===== src/rtl/uart_tx_bus_if.sv =====
// uart_tx_bus_if: the core data bus as seen by a memory-mapped slave.
// Carries the byte address, write data and byte strobes, single-cycle read and
// write requests, and the registered read data that comes back.
`timescale 1ns/1ps

interface uart_tx_bus_if;
  logic [31:0] addr;
  logic [31:0] wdata;
  logic        re;
  logic        we;
  logic [3:0]  wstrb;
  logic [31:0] rdata;

  // The core drives requests and samples read data.
  modport master (
    output addr, wdata, re, we, wstrb,
    input  rdata
  );

  // The peripheral samples requests and returns read data.
  modport slave (
    input  addr, wdata, re, we, wstrb,
    output rdata
  );
endinterface


===== src/rtl/uart_tx_bus.sv =====
// uart_tx_bus: memory-mapped UART transmitter sitting beside the data RAM.
// The core pushes bytes into a TX FIFO through TXDATA. It reads STATUS and
// BAUDDIV over the same bus. A serializer drains the FIFO onto tx as 8N1
// frames, with each bit held for BAUDDIV+1 clocks.
// Optional feature: define UART_TX_PARITY_EN to insert an even-parity bit
// between the data bits and the stop bit. When it is set, STATUS bit4 reads 1.
`timescale 1ns/1ps

module uart_tx_bus #(
  parameter logic [31:0] BASE_ADDR   = 32'h1000_0000,
  parameter int          FIFO_DEPTH  = 8,
  parameter logic [15:0] DEFAULT_DIV = 16'd867
) (
  input  logic            clk,
  input  logic            rst,   // asynchronous, active low
  uart_tx_bus_if.slave    bus,
  output logic            tx,
  output logic            irq
);

  localparam int PW = $clog2(FIFO_DEPTH);
  localparam int CW = PW + 1;

`ifdef UART_TX_PARITY_EN
  localparam logic PARITY_FLAG = 1'b1;
`else
  localparam logic PARITY_FLAG = 1'b0;
`endif

  typedef enum logic [1:0] {
    REG_TXDATA = 2'd0,
    REG_STATUS = 2'd1,
    REG_BAUD   = 2'd2,
    REG_RSVD   = 2'd3
  } reg_e;

  typedef enum logic [2:0] {
    S_IDLE,
    S_START,
    S_DATA,
`ifdef UART_TX_PARITY_EN
    S_PARITY,
`endif
    S_STOP
  } state_e;

  // ---------------------------------------------------------------------------
  // Bus decode
  // ---------------------------------------------------------------------------
  logic        w_sel;
  reg_e        w_off;
  logic        w_wr;
  logic        w_rd;
  logic        w_push_req;
  logic        w_push;
  logic        w_ovf_set;
  logic        w_ovf_clr;
  logic        w_baud_wr;

  assign w_sel      = (bus.addr[31:4] == BASE_ADDR[31:4]);
  assign w_off      = reg_e'(bus.addr[3:2]);
  assign w_wr       = bus.we & w_sel;
  assign w_rd       = bus.re & w_sel;
  assign w_push_req = w_wr & (w_off == REG_TXDATA) & bus.wstrb[0];
  assign w_ovf_clr  = w_wr & (w_off == REG_STATUS) & bus.wstrb[0] & bus.wdata[3];
  assign w_baud_wr  = w_wr & (w_off == REG_BAUD);

  // Bus bits that carry no information for this block.
  logic w_unused;
  assign w_unused = ^{bus.addr[1:0], bus.wdata[31:16], bus.wstrb[3:2]};

  // ---------------------------------------------------------------------------
  // TX FIFO
  // ---------------------------------------------------------------------------
  logic [7:0]    r_mem [FIFO_DEPTH];
  logic [PW-1:0] r_wr_ptr;
  logic [PW-1:0] r_rd_ptr;
  logic [CW-1:0] r_count;
  logic          w_full;
  logic          w_empty;
  logic          w_pop;
  logic [7:0]    w_head;

  // Full is taken from the registered count, so a push into a full FIFO is
  // dropped even if the serializer pops in the same cycle.
  assign w_full    = (r_count == CW'(FIFO_DEPTH));
  assign w_empty   = (r_count == '0);
  assign w_push    = w_push_req & ~w_full;
  assign w_ovf_set = w_push_req &  w_full;
  assign w_head    = r_mem[r_rd_ptr];

  // Storage array: the write pointer places each accepted byte.
  // NOTE: the data array has no reset; only the pointers and count define which entries are valid.
  always_ff @(posedge clk) begin
    if (w_push) r_mem[r_wr_ptr] <= bus.wdata[7:0];
  end

  // Pointers wrap naturally modulo FIFO_DEPTH; the count tracks occupancy.
  // NOTE: sequential state uses non-blocking assignments so every register samples pre-edge values.
  always_ff @(posedge clk or negedge rst) begin
    if (!rst) begin
      r_wr_ptr <= '0;
      r_rd_ptr <= '0;
      r_count  <= '0;
    end else begin
      if (w_push) r_wr_ptr <= r_wr_ptr + PW'(1);
      if (w_pop)  r_rd_ptr <= r_rd_ptr + PW'(1);
      case ({w_push, w_pop})
        2'b10:   r_count <= r_count + CW'(1);
        2'b01:   r_count <= r_count - CW'(1);
        default: r_count <= r_count;
      endcase
    end
  end

  // ---------------------------------------------------------------------------
  // Control registers
  // ---------------------------------------------------------------------------
  logic        r_ovf;
  logic [15:0] r_baud;

  // Sticky overflow flag. A set and a clear cannot coincide because they
  // decode different offsets.
  always_ff @(posedge clk or negedge rst) begin
    if (!rst)           r_ovf <= 1'b0;
    else if (w_ovf_set) r_ovf <= 1'b1;
    else if (w_ovf_clr) r_ovf <= 1'b0;
  end

  // Baud divisor with byte-lane writes.
  always_ff @(posedge clk or negedge rst) begin
    if (!rst) begin
      r_baud <= DEFAULT_DIV;
    end else if (w_baud_wr) begin
      if (bus.wstrb[0]) r_baud[7:0]  <= bus.wdata[7:0];
      if (bus.wstrb[1]) r_baud[15:8] <= bus.wdata[15:8];
    end
  end

  // ---------------------------------------------------------------------------
  // Serializer FSM
  // ---------------------------------------------------------------------------
  state_e      r_state;
  state_e      w_state_nxt;
  logic [15:0] r_div;       // divisor latched for the frame in flight
  logic [15:0] r_cnt;       // clocks left in the current bit, minus one
  logic [7:0]  r_shift;
  logic [2:0]  r_bit_idx;
  logic        r_tx;
  logic        w_bit_done;
  logic        w_load;      // pop the head and start a new frame
  logic        w_reload;    // current bit finished, start the next one
  logic        w_shift;     // advance to the next data bit
  logic        w_tx_lvl;
  logic        w_busy;
`ifdef UART_TX_PARITY_EN
  logic        r_parity;
`endif

  assign w_bit_done = (r_cnt == '0);
  assign w_busy     = (r_state != S_IDLE);

  // State register.
  always_ff @(posedge clk or negedge rst) begin
    if (!rst) r_state <= S_IDLE;
    else      r_state <= w_state_nxt;
  end

  // Next state, line level and datapath strobes. When STOP ends with a byte
  // waiting, the FSM goes straight to START so that frames stay contiguous.
  // NOTE: every output gets a default before the case so no latch is inferred.
  always_comb begin
    w_state_nxt = r_state;
    w_pop       = 1'b0;
    w_load      = 1'b0;
    w_reload    = 1'b0;
    w_shift     = 1'b0;
    w_tx_lvl    = 1'b1;
    case (r_state)
      S_IDLE: begin
        if (!w_empty) begin
          w_pop       = 1'b1;
          w_load      = 1'b1;
          w_state_nxt = S_START;
        end
      end
      S_START: begin
        w_tx_lvl = 1'b0;
        if (w_bit_done) begin
          w_reload    = 1'b1;
          w_state_nxt = S_DATA;
        end
      end
      S_DATA: begin
        w_tx_lvl = r_shift[0];
        if (w_bit_done) begin
          w_reload = 1'b1;
          w_shift  = 1'b1;
          if (r_bit_idx == 3'd7) begin
`ifdef UART_TX_PARITY_EN
            w_state_nxt = S_PARITY;
`else
            w_state_nxt = S_STOP;
`endif
          end
        end
      end
`ifdef UART_TX_PARITY_EN
      S_PARITY: begin
        w_tx_lvl = r_parity;
        if (w_bit_done) begin
          w_reload    = 1'b1;
          w_state_nxt = S_STOP;
        end
      end
`endif
      S_STOP: begin
        w_tx_lvl = 1'b1;
        if (w_bit_done) begin
          if (!w_empty) begin
            w_pop       = 1'b1;
            w_load      = 1'b1;
            w_state_nxt = S_START;
          end else begin
            w_state_nxt = S_IDLE;
          end
        end
      end
      default: w_state_nxt = S_IDLE;
    endcase
  end

  // Bit timer, shift register and registered line driver. tx follows the
  // state by one clock, and it is forced high asynchronously by reset.
  always_ff @(posedge clk or negedge rst) begin
    if (!rst) begin
      r_div     <= '0;
      r_cnt     <= '0;
      r_shift   <= '0;
      r_bit_idx <= '0;
      r_tx      <= 1'b1;
`ifdef UART_TX_PARITY_EN
      r_parity  <= 1'b0;
`endif
    end else begin
      r_tx <= w_tx_lvl;
      if (w_load) begin
        r_div     <= r_baud;
        r_cnt     <= r_baud;
        r_shift   <= w_head;
        r_bit_idx <= '0;
`ifdef UART_TX_PARITY_EN
        r_parity  <= ^w_head;
`endif
      end else if (w_reload) begin
        r_cnt <= r_div;
        if (w_shift) begin
          r_shift   <= {1'b0, r_shift[7:1]};
          r_bit_idx <= r_bit_idx + 3'd1;
        end
      end else if (w_busy) begin
        r_cnt <= r_cnt - 16'd1;
      end
    end
  end

  assign tx  = r_tx;
  assign irq = w_empty & ~w_busy;

  // ---------------------------------------------------------------------------
  // Read path
  // ---------------------------------------------------------------------------
  logic [31:0] w_status;
  logic [31:0] w_rd_val;
  logic [31:0] r_rdata;

  // STATUS word assembly.
  always_comb begin
    w_status           = '0;
    w_status[0]        = w_full;
    w_status[1]        = w_empty;
    w_status[2]        = w_busy;
    w_status[3]        = r_ovf;
    w_status[4]        = PARITY_FLAG;
    w_status[8 +: CW]  = r_count;
  end

  // Register read mux; TXDATA and the reserved slot read as zero.
  always_comb begin
    w_rd_val = '0;
    case (w_off)
      REG_STATUS: w_rd_val = w_status;
      REG_BAUD:   w_rd_val = {16'b0, r_baud};
      default:    w_rd_val = '0;
    endcase
  end

  // Read data is valid for the single cycle that follows a read and is zero
  // at all other times.
  always_ff @(posedge clk or negedge rst) begin
    if (!rst)      r_rdata <= '0;
    else if (w_rd) r_rdata <= w_rd_val;
    else           r_rdata <= '0;
  end

  assign bus.rdata = r_rdata;

endmodule

===== src/flat_wrapper.sv =====
// flat-port wrapper written by rule: the top's interface ports become plain ports
module uart_tx_bus_flat 
#(
  parameter logic [31:0] BASE_ADDR   = 32'h1000_0000,
  parameter int          FIFO_DEPTH  = 8,
  parameter logic [15:0] DEFAULT_DIV = 16'd867
)
  (clk, rst, tx, irq, bus_addr, bus_wdata, bus_re, bus_we, bus_wstrb, bus_rdata);
  uart_tx_bus_if bus_i ();
  input  logic clk;
  input  logic rst;
  output logic tx;
  output logic irq;
  input wire logic [$bits(bus_i.addr)-1:0] bus_addr;
  input wire logic [$bits(bus_i.wdata)-1:0] bus_wdata;
  input wire logic [$bits(bus_i.re)-1:0] bus_re;
  input wire logic [$bits(bus_i.we)-1:0] bus_we;
  input wire logic [$bits(bus_i.wstrb)-1:0] bus_wstrb;
  output wire logic [$bits(bus_i.rdata)-1:0] bus_rdata;
  assign bus_i.addr = bus_addr;
  assign bus_i.wdata = bus_wdata;
  assign bus_i.re = bus_re;
  assign bus_i.we = bus_we;
  assign bus_i.wstrb = bus_wstrb;
  assign bus_rdata = bus_i.rdata;
  uart_tx_bus #(.BASE_ADDR(BASE_ADDR), .FIFO_DEPTH(FIFO_DEPTH), .DEFAULT_DIV(DEFAULT_DIV)) u_core (.clk(clk), .rst(rst), .bus(bus_i), .tx(tx), .irq(irq));
endmodule

===== config.mk =====
export PLATFORM = asap7
export DESIGN_NAME = uart_tx_bus_flat
export DESIGN_NICKNAME = d
export VERILOG_FILES = /design/src/rtl/uart_tx_bus_if.sv /design/src/rtl/uart_tx_bus.sv /design/src/flat_wrapper.sv
export SDC_FILE = /design/constraint.sdc
export NUM_CORES = 1
export LEC_CHECK = 0
export BUFFER_PORTS_ARGS = -buffer_cell BUFx2_ASAP7_75t_R
export CAP_MARGIN = 40
export CORE_MARGIN = 1.5
export CORE_UTILIZATION = 28
export CORNER = BC
export CTS_CLUSTER_SIZE = 20
export DETAILED_ROUTE_END_ITERATION = 10
export PLACE_DENSITY = 0.48
export SLEW_MARGIN = 20
export SYNTH_ARGS = -nofsm -noshare
export SYNTH_HDL_FRONTEND = slang
export SYNTH_SLANG_ARGS = --single-unit

===== constraint.sdc =====
# times in ps, capacitances in fF
create_clock -name clk -period 335 [get_ports clk]
set_input_delay 33.5 -clock clk [delete_from_list [all_inputs] [get_ports clk]]
set_output_delay 33.5 -clock clk [all_outputs]
set_load 0.5 [all_outputs]

==> results.yml, run 1 <==
final_layout:
  area_growth_pct: 15.2
  drive_gt1_frac: 0.317
  fin_nets: 1082
  stdcell_count: 1170
  fill_cells: 1946
  finish.utilization: 0.328
  diodes: 0
floorplan:
  std_cell_rows: 74
  fp.dieW_um: 23.3
  dieArea_sq_um: 543
  pin_count: 106
  die_h_um: 23.3
  core_area_sq_um: 405
  start_util: 0.285
critical_path:
  r2r_start: "u_core.r_cnt[2]"
  end_kind: "flop"
  worst-setup-path-type: "flop to flop"
  worstReg2RegEnd: "u_core.r_count[1]"
  critical_path_required_ps: 385
  cp_cell_sequence: "AND5x1 -> AND5x1 -> AO21x1 -> BUFx6f -> XNOR2x2 -> NAND2x1 -> OA21x2"
  worst-r2r-setup-slack_ps: 52
  rr_worst_depth: 7
  cpLargestDelayFamily: "simple AND/OR/NAND/NOR gates"
  crit_top_cell: "AND5x1"
  arrival_ps: 333
  slowest_delay_ps: 55
  crit_path_start_kind: "flop"
  crit_fanout: 32
  cp_num_cells: 7
  path_buf_inv: 1
  critical-path-slowest-cell: "DFFASRHQNx1"
sta:
  finalHoldViolCount: 0
  slew_viol_final: 0
  worstMarginPinSlew_ps: 122
  setup_viol: 0
  grt_setup_unrepaired: "no"
  slew_headroom: 0.617
  fmax_mhz: 3540
  fin_hold_ws_ps: 5.86
  finalCritPeriodShare: 0.844
  period_needed_ps: 283
  fin_setup_tns_ps: 0
  skew_ps: 5.45
logic_synthesis:
  synth_simple_gate_area_frac: 0.218
  synth_comb_area_leader: "simple AND/OR/NAND/NOR gates"
  synth_fa_ha_area_frac: 0.00177
  ys_ff_latch: 153
  synth_xor_area_frac: 0.0209
  synth_warnings: 1
  synth_cells: 846
  syn_area_per_cell_sq_um: 0.136
  synth_compound_area_frac: 0.216
  synth_cell_types: 33
  ys_seq_area_frac: 0.454
  synth_area_sq_um: 115
worst_hold_path:
  hold_start: "bus_wdata[3]"
  hold_path_end: "u_core.r_mem[1][3]"
  min_path_cells: 3
  hold_class: "input port to flop"
detailed_routing:
  m3_wirelength_mm: 1.19
  wl_m2_mm: 1.03
  drt-pass1-iter-count: 4
  drt_iter0_markers: 111
  vias: 7744
  wirelength_mm: 2.44
  drc: 0
  vias_per_cell: 6.62
  m4_length_um: 108
  wl_per_cell_um: 2.09
  antenna_left: 0
clock_tree:
  cts_resized: 0
  cts_buffer_depth: 2
  cts_made_buffers: 17
  root_buffer: "BUFx4"
  cts_tree: "built"
  h-tree-depth: 4
  cts.sinks: 153
  clkLatencyLatePin_ps: 66
  clk_pin_slew_worst_paths_ps: 15
placement:
  gp_congestion: 0.533
  dp.cells: 1108
  io_buffers: 69
  dp_hpwl_mm: 1.73
grt:
  grt_first_pass_wirelength_mm: 3.78
  grt_pass1_vias: 7120
  grt_max_degree: 36
  grt_overflow: 0
  grt_usage: 0.0552
pwr:
  pwr_density_cell_nw_per_um2: 10100
  vdd_ir_drop_max_v: 0.00391
  leakage_nw: 82.7
  total_power_mw: 1.35
run:
  maxCapViolations: 0
outcome:
  outcome: "finished, final reports clean"
-- stage by stage --
step / area (sq um) / worst slack [ps]
global placement: 125 / 43.9
CTS: 133 / 56.6
finish: 133 / 52.2
detailed placement: 125 / 44.7
floorplan: 120 / 83.3
global route: 133 / 47.9
-- cell usage after synthesis --
master | count | share of area
AOI21x1 | 33 | 0.033
NOR3x1 | 3 | 0.0042
FAx1 | 1 | 0.0018
OA22x2 | 8 | 0.010
BUFx12f | 2 | 0.0046
AND2x2 | 26 | 0.020
DFFHQNx1 | 64 | 0.16
OA21x2 | 70 | 0.062
NAND2x1 | 102 | 0.077
AND3x1 | 23 | 0.017
OA211x2 | 43 | 0.043
BUFx6f | 5 | 0.0063
BUFx2 | 68 | 0.043
TIEHIx1 | 1 | 0.00038
OR3x1 | 25 | 0.019
AND5x1 | 4 | 0.0040
OAI22x1 | 1 | 0.0013
TIELOx1 | 1 | 0.00038
OR4x1 | 11 | 0.0097
AO21x1 | 65 | 0.049
OR5x1 | 5 | 0.0051
AND4x1 | 10 | 0.0089
XOR2x2 | 5 | 0.0070
OR2x2 | 11 | 0.0083
AO221x1 | 6 | 0.0076
AO32x1 | 5 | 0.0051
BUFx3 | 3 | 0.0023
AOI22x1 | 2 | 0.0025
XNOR2x2 | 10 | 0.014
NOR2x1 | 59 | 0.045
DFFASRHQNx1 | 89 | 0.29
OAI21x1 | 1 | 0.0010
INVx1 | 84 | 0.032
-- cell type report --
type	count	area (sq um)	area share
Multi-Input combinational cell	529	52.7	0.397
Tap cell	148	4.32	0.0325
Clock buffer	18	3.81	0.0286
Sequential cell	153	52.4	0.394
Inverter	84	3.67	0.0277
Timing Repair Buffer	119	9.26	0.0697
Tie cell	105	4.59	0.0346
Clock inverter	14	2.11	0.0159
-- repair_timing --
action	4_1_cts	5_1_grt
hold endpoints to repair	111	0
setup buffers	0	0
hold buffers	30	0
-- cells in the final DEF, fill, tap and decap left out, types with 16 or more instances in the layout --
master,n
AOI21x1,33
OA21x2,70
NOR2x1,59
DFFHQNx1,64
BUFx2,99
INVx1,84
AND3x1,23
TIEHIx1,89
AO21x1,65
OR3x1,25
BUFx10,16
AND2x2,26
DFFASRHQNx1,89
OA211x2,43
TIELOx1,16
NAND2x1,102
-- logic make-up after synthesis --
family | Yosys count
simple gates | 279
compound gates | 234
buf+inv | 162
flops | 153
xor+xnor | 15
other cells | 2
fa+ha+maj | 1
-- worst max-delay path by stage --
stage | to | from
after global routing | irq | u_core.r_count[0]
after detailed placement | u_core.r_mem[0][4] | bus_addr[9]
after global placement | u_core.r_mem[0][6] | bus_addr[9]
after CTS | irq | u_core.r_count[2]
after floorplan | u_core.r_count[2] | u_core.r_cnt[2]
final | u_core.r_count[1] | u_core.r_cnt[2]
-- flip-flops by register name, summed over array words and instances, names as in the netlist, 4 cells and up --
| signal | count |
|---|---|
| u_core.bus.rdata | 16 |
| u_core.r_baud | 16 |
| u_core.r_cnt | 16 |
| u_core.r_count | 4 |
| u_core.r_div | 16 |
| u_core.r_mem | 64 |
| u_core.r_shift | 8 |
-- worst min-delay path, stage by stage --
cell    delay [ps]
BUFx2           10
BUFx2           20
OA21x2          19
-- metal layers --
layer | up-vias | share of wire | global-route usage
M7 | - | 0 | 0
M6 | 0 | 0 | 0
M5 | 0 | 0.044 | 0.0216
M4 | 103 | 0.044 | 0.0133
M3 | 252 | 0.49 | 0.108
M2 | 4355 | 0.42 | 0.128
M1 | 3034 | - | -
-- power breakdown --
group,total [mW],internal [mW],switching (mW)
Combinational,0.0670,0.0289,0.0381
Clock,0.687,0.356,0.330
Sequential,0.594,0.592,0.00180
Total,1.35,0.978,0.370
No activity file was read; power rests on OpenSTA's default activity.
==> inputs of run 2 (changes only) <==
- ABC_AREA: default -> 1
- PLACE_DENSITY: 0.48 -> 0.5
- clock period: 335 -> 230 ps (I/O delays scaled with it)
==> run 2 against run 1 <==
Against the previous run:
- the run now ends with negative setup slack unresolved
- sequential share of layout area is 5.4 points lower
- critical path depth is 6 higher
- sequential power is 41% higher
- core utilization is 4.4 points higher
- combinational power is 46% higher
==> results.yml, run 2 <==
outcome:
  outcome: "finished with violations"
  violations: "negative setup slack"
final_layout:
  drive_gt1_frac: 0.339
  final_common_cell: "AO21x1"
  largest_reg_flops: 64
  fin_nets: 1262
  multi_input_area_sq_um: 57.0
  top_register: "u_core.r_mem"
  seqCellArea_sq_um: 52.4
  fill_cells: 2022
  mostFrequentLayoutCells: "AO21x1, BUFx2, BUFx3, OAI21x1"
  diodes: 0
  area_growth_pct: 31.4
detailed_routing:
  wl_per_cell_um: 2.08
  drc: 0
  wirelength_mm: 2.81
  drt-pass1-iter-count: 4
  vias_per_cell: 6.41
  drt_iter0_markers: 160
  vias: 8672
  antenna_left: 0
pwr:
  pwr_density_cell_nw_per_um2: 13500
  vdd_ir_drop_max_v: 0.00568
  leakage_nw: 109
  total_power_mw: 2.08
critical_path:
  cp_cell_sequence: "NAND2x1 -> NOR2x1 -> NAND2x2 -> NOR2x2 -> NAND3x2 -> OAI21x1 -> NAND2x2 -> INVx2 -> FAx1 -> INVx1 -> NAND3x1 -> NAND3x1 -> NAND2x1"
  cpLargestDelayFamily: "simple AND/OR/NAND/NOR gates"
  critical-path-slowest-cell: "DFFASRHQNx1"
  end_kind: "flop"
  crit_fanout: 4
  crit_path_start_kind: "flop"
  arrival_ps: 289
  worst-setup-path-type: "flop to flop"
  slowest_delay_ps: 49
  critical_path_required_ps: 280
  path_buf_inv: 2
logic_synthesis:
  synth_cell_types: 34
  syn_area_per_cell_sq_um: 0.137
  synth_cells: 853
  yosys.area.top_type: "DFFASRHQNx1"
  yosysMostFrequentCell: "AO21x1"
  synth-async-reset-ratio: 0.582
  synth_commonest_cells: "AO21x1, INVx1, OAI21x1"
  ys_ff_latch: 153
  synth_area_sq_um: 117
  yosys.area.top_type_share: 0.288
  synthFlopType: "DFFASRHQNx1"
  synth_area_leaders: "DFFASRHQNx1, DFFHQNx1, AO21x1"
  synth_warnings: 1
  ys_seq_area_frac: 0.448
floorplan:
  die_h_um: 23.4
  start_util: 0.283
  core_area_sq_um: 413
  pin_count: 106
  fp.dieW_um: 23.4
  dieArea_sq_um: 550
  std_cell_rows: 75
run:
  maxCapViolations: 0
sta:
  setup_ws_ps: -9.09
  finalCritPeriodShare: 1.04
  worstMarginPinSlew_ps: 88.2
  setup_viol: 28
  grt_setup_unrepaired: "yes"
  fmax_mhz: 4180
  slew_headroom: 0.725
  finalHoldViolCount: 0
  fin_setup_tns_ps: -118
  slew_viol_final: 0
  skew_ps: 5.66
  period_needed_ps: 239
clock_tree:
  cts_buffer_depth: 2
  clk_pin_slew_worst_paths_ps: 12
  cts_made_buffers: 17
  h-tree-depth: 4
  cts.sinks: 153
  clkLatencyLatePin_ps: 66
  cts_tree: "built"
  root_buffer: "BUFx4"
placement:
  io_buffers: 69
  gp_congestion: 0.533
  dp_hpwl_mm: 1.98
grt:
  grt_overflow: 0
  grt_max_degree: 35
  grt_first_pass_wirelength_mm: 4.29
  grt_usage: 0.0613
  grt_pass1_vias: 8000
worst_hold_path:
  hold_class: "input port to asynchronous set/reset pin"
-- run 2: changes by cell type after synthesis, sizes merged, moves of 15 or more --
cell	change
AOI21	-15
OR3	-25
NAND2	-47
BUF	-23
OAI21	+90
AO21	+104
OA21	-50
NOR2	+18
OA211	-43
-- run 2: power breakdown --
part	switching, mW	internal, mW
clock network	0.426	0.718
registers	0.0000000826	0.838
logic	0.0623	0.0355
-- run 2: metrics by stage --
stage          cells  setup slack [ps]  cell area, sq um  utilization  hold WS (ps)
6_report        1352             -9.09               154        0.372          6.37
2_1_floorplan    956             -52.0               122            -         -2.79
4_1_cts         1321             -8.77               149        0.361         0.546
3_3_place_gp    1213             -11.6               136        0.329          37.9
3_5_place_dp    1213             -12.3               136        0.329          38.1
5_1_grt         1352             -22.5               154        0.372          2.51
-- run 2: tightest hold or removal path, stage by stage --
cell   delay (ps)
BUFx2          10
BUFx2          11
BUFx2          11
BUFx2          28
-- run 2: worst paths after layout --
check	start	endpoint	slack, ps	cells after the start
worst max-delay path	u_core.r_cnt[6]	u_core.r_count[2]	-9	13
worst min-delay path	rst	u_core.tx	6	4
worst max register to register	u_core.r_cnt[6]	u_core.r_count[2]	-9	13
worst min register to register	u_core.r_shift[7]	u_core.r_shift[7]	38	1
max in group asynchronous	rst	u_core.r_div[6]	166	5
min in group clk	bus_wdata[11]	u_core.r_baud[11]	7	5
-- run 2: final cells by class --
cell class / count / area share
Clock inverter: 6 / 0.00464
Clock buffer: 26 / 0.0372
Inverter: 98 / 0.0296
Multi-Input combinational cell: 547 / 0.371
Tap cell: 150 / 0.0284
Timing Repair Buffer: 267 / 0.159
Tie cell: 105 / 0.0299
Sequential cell: 153 / 0.341
-- run 2: layer usage --
metal / vias up / track usage / wire [um]
M1: 3369 / - / -
M2: 4868 / 0.147 / 1190
M3: 337 / 0.119 / 1330
M4: 96 / 0.0171 / 175
M5: 2 / 0.0167 / 109
M6: 0 / 0 / 0
M7: - / 0 / 0
-- run 2: cell families after synthesis --
group           synth area share
compound gates             0.275
xor+xnor                  0.0260
other cells             0.000747
simple gates               0.174
fa+ha+maj                0.00174
buf+inv                   0.0745
flops                      0.448
-- run 2: repair_timing --
action,in CTS,in global routing
hold endpoints to repair,90,1
setup endpoints to repair,84,96
hold buffers,58,1
setup buffers,13,29
cloned,5,3
pin swaps,8,26
resized for setup,23,50
==> inputs of run 3 (changes only) <==
- PLACE_DENSITY: 0.5 -> 0.48
- clock period: 230 -> 270 ps (I/O delays scaled with it)
==> run 3 against run 2 <==
Against the previous run:
- global-route usage decreased by 0.28 points
- register-to-register slack improved by 18 ps
- the run now ends clean
- via count decreased by 5.8%
- largest power group unchanged
- non-clock buffer count decreased by 99
- core utilization decreased by 3.2 points
- final cell count decreased by 7.5%
- hold slack got worse by 6.0 ps
==> results.yml, run 3 (synthesized netlist as in run 2, its figures left out) <==
outcome:
  outcome: "finished, final reports clean"
sta:
  worstMarginPinSlew_ps: 137
  slew_viol_final: 0
  fmax_mhz: 3830
  skew_ps: 5.44
  setup_ws_ps: 8.75
  period_needed_ps: 261
  setup_viol: 0
  finalCritPeriodShare: 0.968
  finalHoldViolCount: 0
  slew_headroom: 0.571
  grt_setup_unrepaired: "no"
detailed_routing:
  wirelength_mm: 2.64
  drt-pass1-iter-count: 4
  drt_iter0_markers: 194
  antenna_left: 0
  vias: 8173
  wl_per_cell_um: 2.11
  vias_per_cell: 6.53
  drc: 0
critical_path:
  crit_path_start_kind: "flop"
  end_kind: "flop"
  worst-r2r-setup-slack_ps: 9
  arrival_ps: 309
  worstReg2RegEnd: "u_core.r_count[0]"
  critical_path_required_ps: 318
  rr_worst_depth: 10
  worst-setup-path-type: "flop to flop"
  crit_fanout: 23
  r2r_start: "u_core.r_cnt[0]"
grt:
  grt_pass1_vias: 7557
  grt_overflow: 0
  grt_first_pass_wirelength_mm: 4.11
  grt_max_degree: 35
  grt_usage: 0.0585
pwr:
  leakage_nw: 87.7
  vdd_ir_drop_max_v: 0.00404
  pwr_density_cell_nw_per_um2: 12000
final_layout:
  top_register: "u_core.r_mem"
  largest_reg_flops: 64
  fill_cells: 2041
  fin_nets: 1161
  mostFrequentLayoutCells: "AO21x1, BUFx2, INVx1, OAI21x1"
  area_growth_pct: 20.0
  final_common_cell: "AO21x1"
  diodes: 0
  finalInstanceArea_sq_um: 140
  drive_gt1_frac: 0.262
floorplan:
  core_area_sq_um: 413
  dieArea_sq_um: 550
  start_util: 0.283
  pin_count: 106
  std_cell_rows: 75
  fp.dieW_um: 23.4
  die_h_um: 23.4
clock_tree:
  h-tree-depth: 4
  cts_buffer_depth: 2
  root_buffer: "BUFx4"
  cts.sinks: 153
  cts_tree: "built"
  clk_pin_slew_worst_paths_ps: 15
  cts_made_buffers: 17
  clkLatencyLatePin_ps: 66
placement:
  pre_cts_ws_ps: 4.89
  dpl-instance-area_sq_um: 131
  gp_congestion: 0.536
  io_buffers: 69
  dp_hpwl_mm: 1.89
worst_hold_path:
  hold_class: "input port to asynchronous set/reset pin"
run:
  maxCapViolations: 0
-- run 3: changes by cell type in the layout (fill, tap and decap cells not counted), sizes merged --
cell,delta
BUF,-100
CKINVDC,-1
INV,+2
NAND2,-1
NOR2,-1
-- run 3: cell type report --
class                           count  area, sq um  share of cell area
Tap cell                          150         4.37              0.0311
Sequential cell                   153         52.4               0.373
Clock inverter                      7        0.612             0.00436
Tie cell                          105         4.59              0.0327
Inverter                           98         4.37              0.0311
Multi-Input combinational cell    545         55.9               0.398
Timing Repair Buffer              168         13.2              0.0937
Clock buffer                       25         5.03              0.0358
-- run 3: repair_timing --
item	in CTS	in global routing
hold endpoints to repair	44	4
setup buffers	0	4
resized for setup	0	2
setup endpoints to repair	0	17
hold buffers	48	2
-- run 3: stage by stage --
step | hold slack [ps] | util | TNS (ps) | std cells | power, mW
floorplan | 1.21 | - | -15.6 | 956 | 0.772
global placement | 38.0 | 0.316 | 0 | 1165 | 0.805
detailed placement | 38.5 | 0.316 | 0 | 1165 | 0.805
CTS | 0.983 | 0.339 | 0 | 1245 | 1.70
global route | 0.973 | 0.340 | 0 | 1251 | 1.73
finish | 0.330 | 0.340 | 0 | 1251 | 1.69
-- run 3: power by group --
part	total, mW	internal (mW)	switching [mW]
logic	0.0826	0.0296	0.0530
registers	0.714	0.714	0.0000000690
clock network	0.893	0.533	0.361
total	1.69	1.28	0.414
-- run 3: worst max-delay path by stage --
stage	slack, ps	depth (start not counted)	start	end
6_report	9	10	u_core.r_cnt[0]	u_core.r_count[0]
5_1_grt	0.009	13	u_core.r_cnt[0]	u_core.r_count[2]
4_1_cts	1	12	u_core.r_cnt[0]	u_core.r_shift[0]
3_5_place_dp	5	12	u_core.r_cnt[0]	u_core.r_shift[0]
3_3_place_gp	6	12	u_core.r_cnt[0]	u_core.r_shift[0]
2_1_floorplan	-16	14	u_core.r_cnt[0]	u_core.r_count[2]
-- run 3: per-layer routing --
metal	global-route usage	wire, um
M2	0.140	1160
M3	0.113	1270
M4	0.0149	111
M5	0.0174	103
M6	0	0
M7	0	0
-- run 3: critical path, cell delays in order, from the launching register on --
cell and delay, ps:
DFFASRHQNx1 49, NAND2x2 17, NOR2x2 14, NAND2x2 13
NOR2x2 13, NAND3x2 15, OAI21x1 19, BUFx3 19
BUFx6f 18, XOR2x2 35, XOR2x2 25
